### src/rtl/aabb_slab_sequencer.sv
// aabb_slab_sequencer: serial Ray-AABB slab test driving one shared FP less-or-equal comparator
module aabb_slab_sequencer #(
    parameter int WIDTH   = 15,
    parameter int CMP_LAT = 3
) (
    input  logic           clk,
    input  logic           rst,
    input  logic           start_i,
    input  logic [WIDTH:0] tnear_x_i,
    input  logic [WIDTH:0] tnear_y_i,
    input  logic [WIDTH:0] tnear_z_i,
    input  logic [WIDTH:0] tfar_x_i,
    input  logic [WIDTH:0] tfar_y_i,
    input  logic [WIDTH:0] tfar_z_i,
    input  logic           cmp_le_i,
    output logic [WIDTH:0] cmp_a_o,
    output logic [WIDTH:0] cmp_b_o,
    output logic           busy_o,
    output logic           done_o,
    output logic           hit_o,
    output logic           err_o
);
    localparam logic [3:0] SAMPLE  = 4'(CMP_LAT - 1);
    localparam logic [3:0] ADVANCE = 4'(CMP_LAT);
    typedef enum logic [1:0] {IDLE, CHECK, WAIT, DONE} state_t;
    state_t state_q, state_d;
    logic [5:0][WIDTH:0] op_q, op_d;
    logic [WIDTH:0] a_q, a_d, b_q, b_d, tmin_q, tmin_d, tmax_q, tmax_d, sel_a, sel_b;
    logic [2:0] step_q, step_d, nstep;
    logic [3:0] cnt_q, cnt_d;
    logic ok1_q, ok1_d, ok2_q, ok2_d, busy_q, busy_d, done_q, done_d, hit_q, hit_d, err_q, err_d, exn;
    always_comb begin
        exn = op_q[0][WIDTH] | op_q[1][WIDTH] | op_q[2][WIDTH] | op_q[3][WIDTH] | op_q[4][WIDTH] | op_q[5][WIDTH];
        nstep = (state_q == CHECK) ? 3'd0 : step_q + 3'd1;
        sel_a = (nstep == 3'd0) ? op_q[0] : (nstep == 3'd1) ? tmin_q : (nstep == 3'd2) ? op_q[3] :
                (nstep == 3'd3) ? tmax_q : (nstep == 3'd4) ? tmin_q : '0;
        sel_b = (nstep == 3'd0) ? op_q[1] : (nstep == 3'd1) ? op_q[2] : (nstep == 3'd2) ? op_q[4] :
                (nstep == 3'd3) ? op_q[5] : tmax_q;
        state_d = state_q;
        op_d    = op_q;
        a_d     = a_q;
        b_d     = b_q;
        tmin_d  = tmin_q;
        tmax_d  = tmax_q;
        step_d  = step_q;
        cnt_d   = cnt_q;
        ok1_d   = ok1_q;
        ok2_d   = ok2_q;
        busy_d  = busy_q;
        done_d  = 1'b0;
        hit_d   = hit_q;
        err_d   = err_q;
        case (state_q)
            IDLE: if (start_i) begin
                op_d    = {tfar_z_i, tfar_y_i, tfar_x_i, tnear_z_i, tnear_y_i, tnear_x_i};
                busy_d  = 1'b1;
                hit_d   = 1'b0;
                err_d   = 1'b0;
                state_d = CHECK;
            end
            CHECK: if (exn) begin
                err_d   = 1'b1;
                busy_d  = 1'b0;
                done_d  = 1'b1;
                state_d = DONE;
            end else begin
                a_d     = sel_a;
                b_d     = sel_b;
                step_d  = 3'd0;
                cnt_d   = 4'd0;
                state_d = WAIT;
            end
            WAIT: if (cnt_q == ADVANCE) begin
                if (step_q == 3'd5) begin
                    busy_d  = 1'b0;
                    done_d  = 1'b1;
                    hit_d   = ok1_q & ok2_q;
                    state_d = DONE;
                end else begin
                    a_d    = sel_a;
                    b_d    = sel_b;
                    step_d = nstep;
                    cnt_d  = 4'd0;
                end
            end else begin
                cnt_d = cnt_q + 4'd1;
                // steps 0-1 keep the larger operand, steps 2-3 the smaller
                if (cnt_q == SAMPLE) begin
                    tmin_d = (step_q[2:1] == 2'b00) ? (cmp_le_i ? b_q : a_q) : tmin_q;
                    tmax_d = (step_q[2:1] == 2'b01) ? (cmp_le_i ? a_q : b_q) : tmax_q;
                    ok1_d  = (step_q == 3'd4) ? cmp_le_i : ok1_q;
                    ok2_d  = (step_q == 3'd5) ? cmp_le_i : ok2_q;
                end
            end
            DONE: state_d = IDLE;
        endcase
    end
    always_ff @(posedge clk or posedge rst) begin
        if (rst) begin
            state_q <= IDLE;
            op_q    <= '0;
            a_q     <= '0;
            b_q     <= '0;
            tmin_q  <= '0;
            tmax_q  <= '0;
            step_q  <= '0;
            cnt_q   <= '0;
            ok1_q   <= 1'b0;
            ok2_q   <= 1'b0;
            busy_q  <= 1'b0;
            done_q  <= 1'b0;
            hit_q   <= 1'b0;
            err_q   <= 1'b0;
        end else begin
            state_q <= state_d;
            op_q    <= op_d;
            a_q     <= a_d;
            b_q     <= b_d;
            tmin_q  <= tmin_d;
            tmax_q  <= tmax_d;
            step_q  <= step_d;
            cnt_q   <= cnt_d;
            ok1_q   <= ok1_d;
            ok2_q   <= ok2_d;
            busy_q  <= busy_d;
            done_q  <= done_d;
            hit_q   <= hit_d;
            err_q   <= err_d;
        end
    end
    assign cmp_a_o = a_q;
    assign cmp_b_o = b_q;
    assign busy_o  = busy_q;
    assign done_o  = done_q;
    assign hit_o   = hit_q;
    assign err_o   = err_q;
endmodule

### config.mk
export PLATFORM = ihp-sg13g2
export DESIGN_NAME = aabb_slab_sequencer
export DESIGN_NICKNAME = d
export VERILOG_FILES = /design/src/rtl/aabb_slab_sequencer.sv
export SDC_FILE = /design/constraint.sdc
export NUM_CORES = 1
export LEC_CHECK = 0
export ABC_CLOCK_PERIOD_IN_PS = 3550
export BUFFER_PORTS_ARGS = -buffer_cell sg13g2_buf_2
export CAP_MARGIN = 20
export CORE_MARGIN = 30
export CORE_UTILIZATION = 52
export CTS_CLUSTER_DIAMETER = 40
export CTS_CLUSTER_SIZE = 8
export DETAILED_ROUTE_END_ITERATION = 12
export PLACE_DENSITY = 0.9
export SYNTH_ARGS = -nofsm -noshare
export SYNTH_HDL_FRONTEND = slang
export SYNTH_SLANG_ARGS = --single-unit
### constraint.sdc
create_clock -name clk -period 3.55 [get_ports clk]
set_clock_uncertainty 0.05 [all_clocks]
set_input_delay 0.355 -clock clk [delete_from_list [all_inputs] [get_ports clk]]
set_output_delay 0.355 -clock clk [all_outputs]
set_load 0.005 [all_outputs]
Yosys cells after proc, flatten, opt, wreduce, memory -nomap -nowiden
Index checks and enable logic that the tools add are counted.

Equal/unequal tests: 19. Multiplexer cells: 48. $lt $le $gt $ge: 0. Reductions and logical operators: 18. Shifts and indexed selects: 0. Add/subtract/negate cells: 2. Multiply operators: 0. Div/mod/pow operators: 0. Bitwise gates (word level): 7.

Operators by type and width (number): $mux W16 (17); $pmux W16 S2 (2); $reduce_and A4 Y1 (6); $mux W1 (12); $mux W3 (4); $mux W4 (3); $ne A2 B2 Y1 const B (6); $eq A3 B3 Y1 const B (3); $reduce_and A3 Y1 (3); $eq A4 B2 Y1 const B (2); $pmux W2 S4 (1); $pmux W4 S2 (1); $eq A3 B2 Y1 const B (2); $mux W2 (3); $pmux W1 S2 (3); $pmux W3 S2 (1); $reduce_bool A2 Y1 (3); $or A1 B1 Y1 (5); $reduce_and A5 Y1 (1); $add A4 B1 Y4 const B (1); $eq A2 B1 Y1 const B (2); $eq A2 B2 Y1 const B (2); $logic_not A2 Y1 (2); $add A3 B1 Y3 const B (1); 8 further kinds (8).

Bits in read-only memories: 0. Bits in latches: 0. Memories kept: 0. Register bits after elaboration: 175. Memory bits (writable): 0.

Logic depth before layout (Yosys ltp)
Gate-level depths: netlist of the first run.

Depth in word-level cells: 11. Gate-level depth with buffers: 10. Depth with buffers taken out: 5.

Worst setup path after synthesis of the first run
OpenSTA, ideal clock, no wires.

Kind: input -> register. Start: in start_i. End: reg op_q[38] (netlist bit). Setup slack: 2.345 ns. Path buffers: 3. Data required time: 3.378 ns. Setup time: 0.122 ns. Arrival: 1.033 ns. Cell stages on the path: 6. Cell sequence: inv_1 -> nor3_1 -> buf_2 -> buf_2 -> buf_2 -> mux2_1.

Word-level cells in the longest chain between the ends: 1.

Ends and longest elaborated chain: from (decl) (line 8) `input logic start_i,`; $reduce_and A2 Y1 (no source line); to (signal assigned) (line 116) `op_q <= op_d;`; to (decl) (line 27) `logic [5:0][WIDTH:0] op_q, op_d;`.

No other way between the ends. A chain may end at the register's enable or synchronous reset.

Worst setup path after layout of the first run
Start: reg state_q[1]. End: reg a_q[0], in the netlist cmp_a_o[0].

Word-level cells in the longest chain between the ends: 11.

Ends and longest elaborated chain: from (decl) (line 26) `state_t state_q, state_d;`; from (signal assigned) (line 115) `state_q <= state_d;`; $eq A2 B1 Y1 (line 34, 53); $mux W3 (line 34) `nstep = (state_q == CHECK) ? 3'd0 : step_q + 3'd1;`; $eq A3 B3 Y1 (line 36) `(nstep == 3'd3) ? tmax_q : (nstep == 3'd4) ? tmin_q : '0;`; $mux W16 (2 in a row) (line 36); $mux W16 (3 in a row) (line 35) `sel_a = (nstep == 3'd0) ? op_q[0] : (nstep == 3'd1) ? tmin_q : (nstep == 3'd2) ? op_q[3] :`; $mux W16 (line 74) `if (step_q == 3'd5) begin`; $mux W16 (line 73) `WAIT: if (cnt_q == ADVANCE) begin`; $pmux W16 S2 (line 53) `case (state_q)`; to (signal assigned) (line 102) `a_q <= '0;`; to (signal assigned) (line 117) `a_q <= a_d;`; to (decl) (line 28) `logic [WIDTH:0] a_q, a_d, b_q, b_d, tmin_q, tmin_d, tmax_q, tmax_d, sel_a, sel_b;`.

Several ways; a longest one is shown, not always the timed one. The select of a mux whose other input is x is not followed.

==> results of run 1 <==
==> sequential cells by signal, summed over array words and instances (netlist names) <==
signal and flops:
cmp_a_o 16, done_o 1, ok2_q 1, cmp_b_o 16
op_q 96, step_q 3, cnt_q 4, err_o 1
busy_o 1, ok1_q 1, tmax_q 16, state_q 2
hit_o 1, tmin_q 16
==> metrics by stage <==
| stage | area, um^2 | utilization | power [mW] | setup slack [ns] | cells |
|---|---|---|---|---|---|
| after floorplan | 15650 | - | 6.180 | 1.424 | 801 |
| after global placement | 16810 | 0.5718 | 6.795 | 1.621 | 974 |
| after detailed placement | 16810 | 0.5718 | 6.902 | 1.580 | 974 |
| after CTS | 18390 | 0.6257 | 8.937 | 1.533 | 1038 |
| after global routing | 18390 | 0.6257 | 9.355 | 1.389 | 1038 |
| final | 18390 | 0.6257 | 8.938 | 1.496 | 1038 |
==> synthesized netlist by cell type (all sizes together), types with 3 or more instances <==
| cell | instances |
|---|---|
| nor3 | 6 |
| nor2b | 28 |
| inv | 25 |
| nor2 | 26 |
| or3 | 11 |
| a22oi | 56 |
| nand3b | 3 |
| dfrbpq | 175 |
| a21oi | 74 |
| nand2b | 5 |
| nand2 | 61 |
| a21o | 12 |
| and2 | 8 |
| buf | 68 |
| mux2 | 128 |
| o21ai | 101 |
| nand3 | 5 |
==> path summary, 6_finish.rpt <==
path / start / end / slack, ns
worst min-delay path: tfar_y_i[7] / op_q[71] / 0.10
worst max-delay path: state_q[1] / cmp_a_o[0] / 1.50
min in group asynchronous: rst / tmin_q[11] / 0.34
worst min register to register: tmin_q[5] / tmin_q[5] / 0.25
max in group asynchronous: rst / op_q[74] / 2.27
worst max register to register: state_q[1] / cmp_a_o[0] / 1.50
==> worst max-delay path: stages (launching register included) <==
cell      delay (ns)
dfrbpq_1        0.27
nor2b_2         0.22
nand4_1         0.31
nand2_2         0.11
buf_1           0.22
buf_1           0.25
buf_1           0.29
mux2_1          0.23
==> layer usage <==
layer | track usage | part of all wire | up-vias
Metal3 | 0.1259 | 0.42 | 333
Metal4 | 0.004631 | 0.061 | 6
Metal1 | - | - | 3445
Metal5 | 0 | 0.0018 | -
Metal2 | 0.2212 | 0.52 | 3264
==> layout make-up <==
class / count / area, um^2
Clock buffer: 49 / 1504
Clock inverter: 15 / 81.65
Fill cell: 1378 / 11000
Inverter: 25 / 137.9
Multi-Input combinational cell: 533 / 6100
Sequential cell: 175 / 8573
Timing Repair Buffer: 241 / 1996
==> logic make-up after synthesis <==
family,synth area share
multiplexers,0.1484
buffers and inverters,0.06249
flip-flops,0.5478
AND/OR/NAND/NOR,0.08847
XOR/XNOR,0.001855
AO/OA/AOI/OAI,0.1509
==> power groups by stage <==
stage | logic, mW | clock network (mW) | registers, mW
floorplan | 1.91 | 0 | 4.27
global placement | 2.33 | 0 | 4.46
detailed placement | 2.41 | 0 | 4.49
CTS | 2.45 | 2.00 | 4.48
global route | 2.70 | 2.10 | 4.56
finish | 2.46 | 2.00 | 4.48
==> results, run 1 <==
- The post-synthesis register bit count is 175.
- The total power density per cell area is 485.9 mW/mm^2.
- Across the placement rows, the number of tap cells is 0.
- The sequential share of power is 0.501.
- Among all flip-flop cells after synthesis, the most frequent one is dfrbpq_1.
- The worst register-to-register path has a depth of 7.
- The share of the Yosys chip area taken by registers is 0.5478.
- The number of buffers inserted by post-CTS setup repair is 0.
- Buffers placed on the I/O ports in this run total 135.
- The synthesis-to-finish area growth is 17.52%.
- The number of nets in the final layout is 1,125.
- The library cell used most frequently in the layout, excluding fill and tap cells, is dfrbpq_1.
- The peak supply drop is 10.32 mV.
- The die covers 0.05452 mm^2.
- The routed design could run at a clock period as short as 2.054 ns.
- The sort of element at the start of the critical path is a flip-flop.
- The number of antenna diodes in the final layout is 0.
- In the layout the commonest cells are 175 x dfrbpq_1, 136 x buf_2, 128 x mux2_1.
- The final reports fail on max-fanout violations.
- Counting distinct cell types in the post-synthesis netlist gives 30.
- Entering global routing, the biggest net connects 17 pins.
- Summed over all cells, the static leakage comes to 835.7 nW.
- Setup repair after global routing left no endpoint under its margin.
- The H-tree generated during clock tree synthesis spans 5 levels.
- Of the total power, combinational logic draws 0.275.
- The number of max-fanout violations in the final report is 1.
- The final hold violation count was 0.
- After floorplanning, the core was divided into 45 placement rows.
- The number of pins with negative max-slew slack in the final report is 0.
- The accumulated negative setup slack is 0 ns.
- The clock transition at the register clock pins on the worst setup and hold paths after CTS is 0.03 ns.
- Of the total power, the share spent switching nets is 0.2696.
- The detailed-route via count is 7,048.
- The worst setup path is captured at a flip-flop.
- The mapped netlist covers 0.01565 mm^2.
- The chip width is 233.5 um.
- The number of antenna violations at the first check in global routing is 0.
- The total of hold buffers inserted after clock tree synthesis is 0.
- The final weighted congestion in routability-driven placement is 0.5364.
- The insertion delay of the later-clocked pin in the worst-skew pair is 0.38 ns.
- The total CTS buffers is 49.
- Hold is met by 0.1026 ns.
- Detailed routing placed a total of 2149 um of wire on Metal4.
- The tool flagged a number of max-cap violations equal to 0.
- The switching component of the power is 2.410 mW.
- The biggest area contributor in the post-synthesis netlist is dfrbpq_1.
- Using the TritonRoute via totals, the vias-per-cell ratio works out to 6.790.
- The residual DRC count is 0.
- The first routing iteration left 462 violations.
- The number of global-route vias before repair is 7,140.
- The class of the tightest hold or removal check is input port to flip-flop.
- The count of clock tree sinks is 175.
- The clock tree buffer depth is 3.
- After synthesis, the cell types taking the most area are dfrbpq_1 55%, mux2_1 15%, o21ai_1 5.9%.
- Data on the critical path arrives at its endpoint at 2.26 ns.
- The share of total power dissipated in the clock network is 0.224.
- Of the cells placed in the final design, the portion with a size suffix greater than 1 is 0.1869.
- The clock tree from TritonCTS is built.
- Setup violations remaining at the end of the flow were counted as 0.
- The maximum clock frequency is 0.4869 GHz.
- The wire length on Metal2 is 18,270 um.
- The area share of the largest cell type after synthesis is 0.5478.
- The kind of critical path is flip-flop to flip-flop.
- The flow ran to the end, but the final reports show violations.
- Counting instances, the worst hold path has a depth of 3.
- The count of warnings emitted by yosys is 1.
- A synthesized cell averages 19.54 um^2.
- The Metal3 layer wire length in the routed design is 14,820 um.
- The number of nets with antenna violations after routing is 0.
- Post-CTS repair changed the size of 0 cells.
- The detailed-route wire length is 35,300 um.
- Synthesis produced 801 cells.
- The transition time at the pin with the least slew margin is 0.5318 ns.
- When the netlist entered floorplanning its net count stood at 901.
- The all-layer global routing usage is 0.08522.
- The first global-routing pass estimated 52,650 um of wire.
- The tree is rooted in a buf_8.
- Global routing finished with a remaining overflow of 0.
- The first detailed-routing pass took 4 iterations.
- STA puts the critical path data required time at 3.75 ns.
- The core region area is 0.02939 mm^2.
- The post-detailed-route wirelength per cell is 34.01 um.
- 136 I/O pins were placed.
- The final period utilization is 0.5786.
- Measured against its own limit, the worst slew margin works out to 0.7879.
- Along the worst path, the maximum fanout reaches 8.
- Cell internal power was estimated by the tool at 6.527 mW.
- The die boundary height is 233.5 um.
- The total half-perimeter wirelength after legalization and detailed placement is 27,300 um.
- The initial utilization of the core area, before any placement, comes to 0.5325.
No activity file was read; power rests on OpenSTA's default activity.
==> inputs of run 2 (changes only) <==
==> config.mk (replaced) <==
export PLATFORM = ihp-sg13g2
export DESIGN_NAME = aabb_slab_sequencer
export DESIGN_NICKNAME = d
export VERILOG_FILES = /design/src/rtl/aabb_slab_sequencer.sv
export SDC_FILE = /design/constraint.sdc
export NUM_CORES = 1
export LEC_CHECK = 0
export ABC_CLOCK_PERIOD_IN_PS = 2100
export BUFFER_PORTS_ARGS = -buffer_cell sg13g2_buf_2
export CAP_MARGIN = 20
export CORE_MARGIN = 30
export CORE_UTILIZATION = 57
export CTS_CLUSTER_DIAMETER = 40
export CTS_CLUSTER_SIZE = 8
export DETAILED_ROUTE_END_ITERATION = 12
export PLACE_DENSITY = 0.93
export SYNTH_ARGS = -nofsm -noshare
export SYNTH_HDL_FRONTEND = slang
export SYNTH_SLANG_ARGS = --single-unit
==> constraint.sdc (replaced) <==
create_clock -name clk -period 2.1 [get_ports clk]
set_clock_uncertainty 0.05 [all_clocks]
set_input_delay 0.21 -clock clk [delete_from_list [all_inputs] [get_ports clk]]
set_output_delay 0.21 -clock clk [all_outputs]
set_load 0.005 [all_outputs]
==> results, run 2 (synthesis results as in run 1) <==
- The number of max-fanout violations in the final report is 1 (unchanged).
- The number of cell rows is 43 (-4.4%).
- Setup repair after global routing left no endpoint under its margin.
- The clock transition at the register clock pins on the worst setup and hold paths after CTS is 0.03 ns (about the same).
- The final weighted congestion in routability-driven placement is 0.5320 (-0.82%).
- The number of instances in the placed design is 980 (+0.62%).
- The final cell area excluding filler cells is 0.02003 mm^2 (+8.9%).
- The number of pins with negative max-slew slack in the final report is 0 (unchanged).
- Leaving out fill and tap cells, the most frequent cell in the layout is dfrbpq_1.
- The run finished, with violations left.
- The Metal4 capacity usage during global routing is 0.001537 (-0.003094).
- The biggest fanout along the worst timing path is 8 (unchanged).
- The detailed-route via count came to 7,554 (+7.2%).
- The arrival time at the worst endpoint is 1.89 ns (-0.37 ns).
- The detailed-route wire length is 37,830 um (+7.1%).
- The Metal2 track demand over resource was 0.2635 (+0.04230).
- The sort of element at the start of the critical path is a flip-flop.
- The total inserted antenna cells is 0 (unchanged).
- The sequential share of power came to 0.496 (-0.005).
- The worst-case headroom to the max-slew limit is 0.8504 (+0.06245).
- The total half-perimeter wirelength after legalization and detailed placement came to 27,180 um (-0.45%).
- The total CTS buffers is 49 (unchanged).
- The fraction of Metal3 tracks used by global routing came to 0.1402 (+0.01430).
- The largest net degree at the start of global routing is 17 (unchanged).
- The chip width is 225.7 um (-3.3%).
- The DRC violation total after the first TritonRoute iteration is 497 (+7.6%).
- The overflow left after global routing is 0 (unchanged).
- The routed via count divided by cell count was 6.621 (-2.5%).
- The all-layer global routing usage is 0.09788 (+0.01266).
- The H-tree depth is 5 (unchanged).
- The die boundary height is 225.7 um (-3.3%).
- The starting utilization of the core area is 0.5832 (+0.05068).
- The total iterations of the first detailed-routing run is 4 (unchanged).
- The critical path capture point type is a flip-flop.
- The number of cells in the finished layout apart from fillers was 1,141 (+9.9%).
- The final number of setup-violating endpoints was 0 (unchanged).
- The switching share of power is 0.2732 (+0.003591).
- The worst slack at placement came to 0.4868 ns (-1.093 ns).
- The final period utilization was 0.8137 (+0.2351).
- The core region area was 0.02684 mm^2 (-8.7%).
- The tapcell count is 0 (unchanged).
- The transition time at the pin with the least slew margin is 0.3752 ns (-0.1566 ns).
- The number of flip-flops under the largest register name is 96 (unchanged).
- The clock period minus final worst setup slack is 1.709 ns (-0.3453 ns).
- The peak supply drop is 12.18 mV (+18%).
- The cell area reported after detailed placement is 0.01686 mm^2 (+0.35%).
- The relative contribution of combinational cells to total power is 0.282 (+0.007).
- The min-delay analysis places its worst path in the category input port to flip-flop.
- The accumulated negative setup slack is 0 ns (unchanged).
- The final hold violation count is 0 (unchanged).
- The number of antenna violations at the first check in global routing is 0 (unchanged).
- TritonCTS built the clock tree.
- The boundary pin count is 136 (unchanged).
- The top cell types in the final layout, fill and taps aside, are 175 x dfrbpq_1, 144 x buf_2, 128 x mux2_1.
- The clock tree buffer depth is 3 (unchanged).
- The number of global-route vias before repair is 7,558 (+5.9%).
- The register with the most flip-flops is op_q.
- By startpoint and endpoint, the worst setup path is classified as flip-flop to flip-flop.
- The post-route worst setup slack is 0.3913 ns (-1.105 ns).
- The number of nets in the final layout is 1,228 (+9.2%).
- The internal power of the cells is 11.14 mW (+71%).
- The maximum clock frequency came to 0.5852 GHz (+20%).
- The most heavily used metal layer in global routing is Metal2.
- The die area is 0.05094 mm^2 (-6.6%).
- The number of buffers inserted by post-CTS setup repair is 0 (unchanged).
- The synthesis-to-finish area growth is 28.01%.
- The insertion delay of the later-clocked pin in the worst-skew pair is 0.37 ns (about the same).
- The number of I/O port buffers is 135 (unchanged).
- The leakage power is 618.6 nW (-26%).
- The post-detailed-route wirelength per cell is 33.15 um (-2.5%).
- The checks that failed: max-fanout violations.
- The count of clock tree sinks is 175 (unchanged).
- The root cell of the clock tree is buf_8.
- The fraction of layout cells with a size suffix above 1 was 0.1770 (-0.009860).
- The count of maximum capacitance violations is 0 (unchanged).
- The switching component of the power is 4.190 mW (+74%).
- The wire length of the first global-routing pass came to 57,280 um (+8.8%).
- The required time of the worst setup path is 2.28 ns (-1.47 ns).
- The total power density per cell area is 765.5 mW/mm^2 (+58%).
- The residual DRC count came to 0 (unchanged).
- The number of nets with antenna violations after routing came to 0 (unchanged).
- The clock share of power was 0.222 (-0.002).
- The worst-case hold slack is 0.06624 ns (-0.03641 ns).
[run 2: cell count changes in the layout (fill, tap and decap cells not counted), sizes merged]
cell,previous run,this run
buf,290,296
dlygate4sd3,0,97
[run 2: final timing paths]
check / from / to / slack, ns / depth (start not counted)
hold / removal: cmp_le_i / tmin_q[0] / 0.07 / 3
setup reg to reg: step_q[1] / cmp_b_o[7] / 0.39 / 7
setup / recovery: step_q[1] / cmp_b_o[7] / 0.39 / 7
max in group asynchronous: rst / op_q[16] / 1.20 / 5
hold reg to reg: tmin_q[5] / tmin_q[5] / 0.25 / 2
min in group asynchronous: rst / op_q[4] / 0.10 / 2
[run 2: critical path, cell delays in order, from the launching register on]
cell	delay (ns)
dfrbpq_1	0.25
buf_2	0.17
and2_1	0.20
a21o_1	0.23
buf_1	0.23
buf_1	0.22
a21oi_1	0.11
a22oi_1	0.10
[run 2: power by group through the flow]
| stage | Clock, mW | Sequential, mW | Combinational [mW] |
|---|---|---|---|
| after global routing | 3.56 | 7.74 | 4.70 |
| after floorplan | 0 | 7.21 | 3.24 |
| after CTS | 3.40 | 7.60 | 4.27 |
| after detailed placement | 0 | 7.61 | 4.08 |
| after global placement | 0 | 7.57 | 3.90 |
| final | 3.40 | 7.61 | 4.32 |
[run 2: area by class of cell]
cell class	count	area, um^2
flip-flops and latches	175	8573
fillers	1028	6804
multi-input cells	533	6100
repair buffers	344	3638
clock buffers	49	1504
inverters	25	137.9
clock inverters	15	81.65
[run 2: per-layer routing]
metal   wire [um]  vias up
Metal4       1979        6
Metal2      20640     3562
Metal1          -     3661
Metal5         47        -
Metal3      15160      325
[run 2: metrics by stage]
| step | utilization | power [mW] |
|---|---|---|
| floorplan | - | 10.45 |
| global placement | 0.6284 | 11.47 |
| detailed placement | 0.6284 | 11.68 |
| CTS | 0.7465 | 15.27 |
| global route | 0.7465 | 16.00 |
| finish | 0.7465 | 15.34 |
[run 2: timing repair]
item,CTS,global route
resized for setup,0,0
endpoints found under the hold margin,97,0
hold buffers,97,0
==> inputs of run 3 (changes only) <==
==> config.mk (replaced) <==
export PLATFORM = ihp-sg13g2
export DESIGN_NAME = aabb_slab_sequencer
export DESIGN_NICKNAME = d
export VERILOG_FILES = /design/src/rtl/aabb_slab_sequencer.sv
export SDC_FILE = /design/constraint.sdc
export NUM_CORES = 1
export LEC_CHECK = 0
export ABC_CLOCK_PERIOD_IN_PS = 1450
export BUFFER_PORTS_ARGS = -buffer_cell sg13g2_buf_2
export CAP_MARGIN = 20
export CORE_MARGIN = 30
export CORE_UTILIZATION = 52
export CTS_CLUSTER_DIAMETER = 40
export CTS_CLUSTER_SIZE = 8
export DETAILED_ROUTE_END_ITERATION = 12
export PLACE_DENSITY = 0.9
export SYNTH_ARGS = -nofsm -noshare
export SYNTH_HDL_FRONTEND = slang
export SYNTH_SLANG_ARGS = --single-unit
==> constraint.sdc (replaced) <==
create_clock -name clk -period 1.45 [get_ports clk]
set_clock_uncertainty 0.05 [all_clocks]
set_input_delay 0.145 -clock clk [delete_from_list [all_inputs] [get_ports clk]]
set_output_delay 0.145 -clock clk [all_outputs]
set_load 0.005 [all_outputs]
==> results, run 3 (synthesis results as in run 1) <==
- The run finished, with violations left.
- The final reports fail on max-fanout violations.
- The number of pins with negative max-slew slack in the final report is 0 (unchanged).
- The maximum clock frequency came to 0.7198 GHz (+23%).
- The worst-case headroom to the max-slew limit is 0.8563 (+0.005982).
- The number of I/O port buffers came to 135 (unchanged).
- TritonCTS built the clock tree.
- The die area is 0.05452 mm^2 (+7.0%).
- The routed via count divided by cell count is 6.668 (+0.72%).
- The count of clock tree sinks is 175 (unchanged).
- The register-to-register path setup slack was 0.06 ns (-0.33 ns).
- The number of max-fanout violations in the final report was 1 (unchanged).
- The register with the most flip-flops is op_q.
- The number of flip-flops under the largest register name is 96 (unchanged).
- The all-layer global routing usage is 0.09677 (-0.001108).
- The wire length of the first global-routing pass came to 59,480 um (+3.8%).
- The critical hold path startpoint is tmax_q[10].
- The insertion delay of the later-clocked pin in the worst-skew pair is 0.38 ns (about the same).
- The sort of element at the start of the critical path is a flip-flop.
- The number of nets in the final layout is 1,247 (+1.5%).
- The biggest fanout along the worst timing path is 7 (-1).
- The number of antenna violations at the first check in global routing is 0 (unchanged).
- The worst reg-to-reg path cell count was 7 (unchanged).
- The die boundary height was 233.5 um (+3.4%).
- The accumulated negative setup slack is 0 ns (unchanged).
- The peak supply drop was 15.84 mV (+30%).
- The leakage power is 776.1 nW (+25%).
- The number of cells in the finished layout apart from fillers is 1,160 (+1.7%).
- The path class of the tightest hold or removal check is flip-flop to flip-flop.
- The terminus of the critical flop-to-flop path is cmp_a_o[2].
- The synthesis-to-finish area growth is 29.72%.
- The final number of setup-violating endpoints is 0 (unchanged).
- The post-detailed-route wirelength per cell was 34.50 um (+4.1%).
- The total power density per cell area is 1108 mW/mm^2 (+45%).
- The number of nets with antenna violations after routing is 0 (unchanged).
- The clock tree buffer depth was 3 (unchanged).
- The critical path capture point type is a flip-flop.
- The detailed-route via count is 7,735 (+2.4%).
- The overflow left after global routing is 0 (unchanged).
- In the layout the commonest cells are 174 x dfrbpq_1, 150 x buf_2, 128 x mux2_1.
- Clock tree synthesis selected as its root buffer the cell buf_8.
- The total inserted antenna cells was 0 (unchanged).
- The fraction of layout cells with a size suffix above 1 was 0.1897 (+0.01262).
- The kind of critical path is flip-flop to flip-flop.
- The final hold violation count is 0 (unchanged).
- The required time of the worst setup path is 1.65 ns (-0.63 ns).
- Setup repair after global routing left no endpoint under its margin.
- The H-tree depth came to 5 (unchanged).
- The number of instances in the placed design came to 995 (+1.5%).
- The count of maximum capacitance violations is 0 (unchanged).
- The detailed-route wire length was 40,030 um (+5.8%).
- The overall power after layout is 22.50 mW (+47%).
- The number of cell rows is 45 (+4.7%).
- The total half-perimeter wirelength after legalization and detailed placement came to 27,940 um (+2.8%).
- For hold timing, the worst endpoint is tmax_q[10].
- In this run the critical register-to-register path is launched from state_q[0].
- The DRC violation total after the first TritonRoute iteration is 629 (+27%).
- The final core area utilization is 0.6907 (-0.05574).
- The final period utilization is 0.9582 (+0.1445).
- The residual DRC count is 0 (unchanged).
- The number of global-route vias before repair is 7,622 (+0.85%).
- The starting utilization of the core area is 0.5325 (-0.05068).
- Leaving out fill and tap cells, the most frequent cell in the layout is dfrbpq_1.
- The total iterations of the first detailed-routing run is 4 (unchanged).
- The final weighted congestion in routability-driven placement came to 0.5342 (+0.41%).
- The chip width is 233.5 um (+3.4%).
- The boundary pin count came to 136 (unchanged).
- The clock transition at the register clock pins on the worst setup and hold paths after CTS is 0.03 ns (about the same).
- The core region area is 0.02939 mm^2 (+9.5%).
- The total CTS buffers is 49 (unchanged).
- The transition time at the pin with the least slew margin was 0.3602 ns (-0.01500 ns).
- The number of stages on the worst hold path came to 2 (-1).
- The arrival time at the worst endpoint is 1.59 ns (-0.30 ns).
- The largest net degree at the start of global routing was 17 (unchanged).
- The tapcell count came to 0 (unchanged).
- The clock period minus final worst setup slack came to 1.389 ns (-0.3194 ns).
==> run 3: cell count changes in the layout (fill, tap and decap cells not counted), moves of 2 or more <==
cell and delta:
buf_2 +6, dlygate4sd3_1 +2, buf_8 +4, buf_4 +3
buf_1 +4
==> run 3: worst max-delay path by stage <==
stage | from | end | slack (ns) | cells after the start
after floorplan | state_q[1] | tmax_q[8] | 0.25 | 8
after global placement | step_q[0] | cmp_b_o[6] | 0.10 | 7
after detailed placement | state_q[1] | tmax_q[6] | 0.07 | 7
after CTS | state_q[0] | cmp_a_o[2] | 0.02 | 7
after global routing | state_q[0] | cmp_a_o[2] | 0.007 | 7
final | state_q[0] | cmp_a_o[2] | 0.06 | 7
==> run 3: worst max-delay path, cell delays in order (launching register included) <==
cell	delay (ns)
dfrbpq_1	0.22
nor2b_2	0.20
buf_2	0.16
a21o_2	0.16
buf_2	0.15
a22oi_1	0.11
o21ai_1	0.09
mux2_1	0.13
==> run 3: layer usage <==
layer	up-vias	global-route usage	wire length [um]
Metal5	-	0	58
Metal4	4	0.005349	2884
Metal3	383	0.1353	15630
Metal2	3636	0.2609	21460
Metal1	3712	-	-
==> run 3: timing repair <==
action | CTS | global route
endpoints found under the setup margin | 0 | 30
resized for setup | 0 | 8
endpoints found under the hold margin | 101 | 0
hold buffers | 99 | 0
setup buffers | 0 | 2
==> run 3: area by class of cell <==
type	count	area, um^2
clock buffers	49	1504
clock inverters	15	81.65
fillers	1174	9090
inverters	25	141.5
multi-input cells	533	6109
flip-flops and latches	175	8575
repair buffers	363	3892
==> run 3: report_power, final <==
part	switching [mW]	internal [mW]	total [mW]
clock	1.64	3.31	4.95
sequential	1.29	9.71	11.0
combinational	3.27	3.28	6.55
total	6.20	16.3	22.5
==> run 3: per-stage QoR <==
stage               setup WS (ns)  area [um^2]  hold slack [ns]
floorplan                  0.2548        15660           0.1906
global placement           0.1018        17070           0.2348
detailed placement        0.06535        17070           0.2409
CTS                       0.02291        20270           0.2433
global route             0.006957        20300           0.2450
finish                    0.06065        20300           0.2493
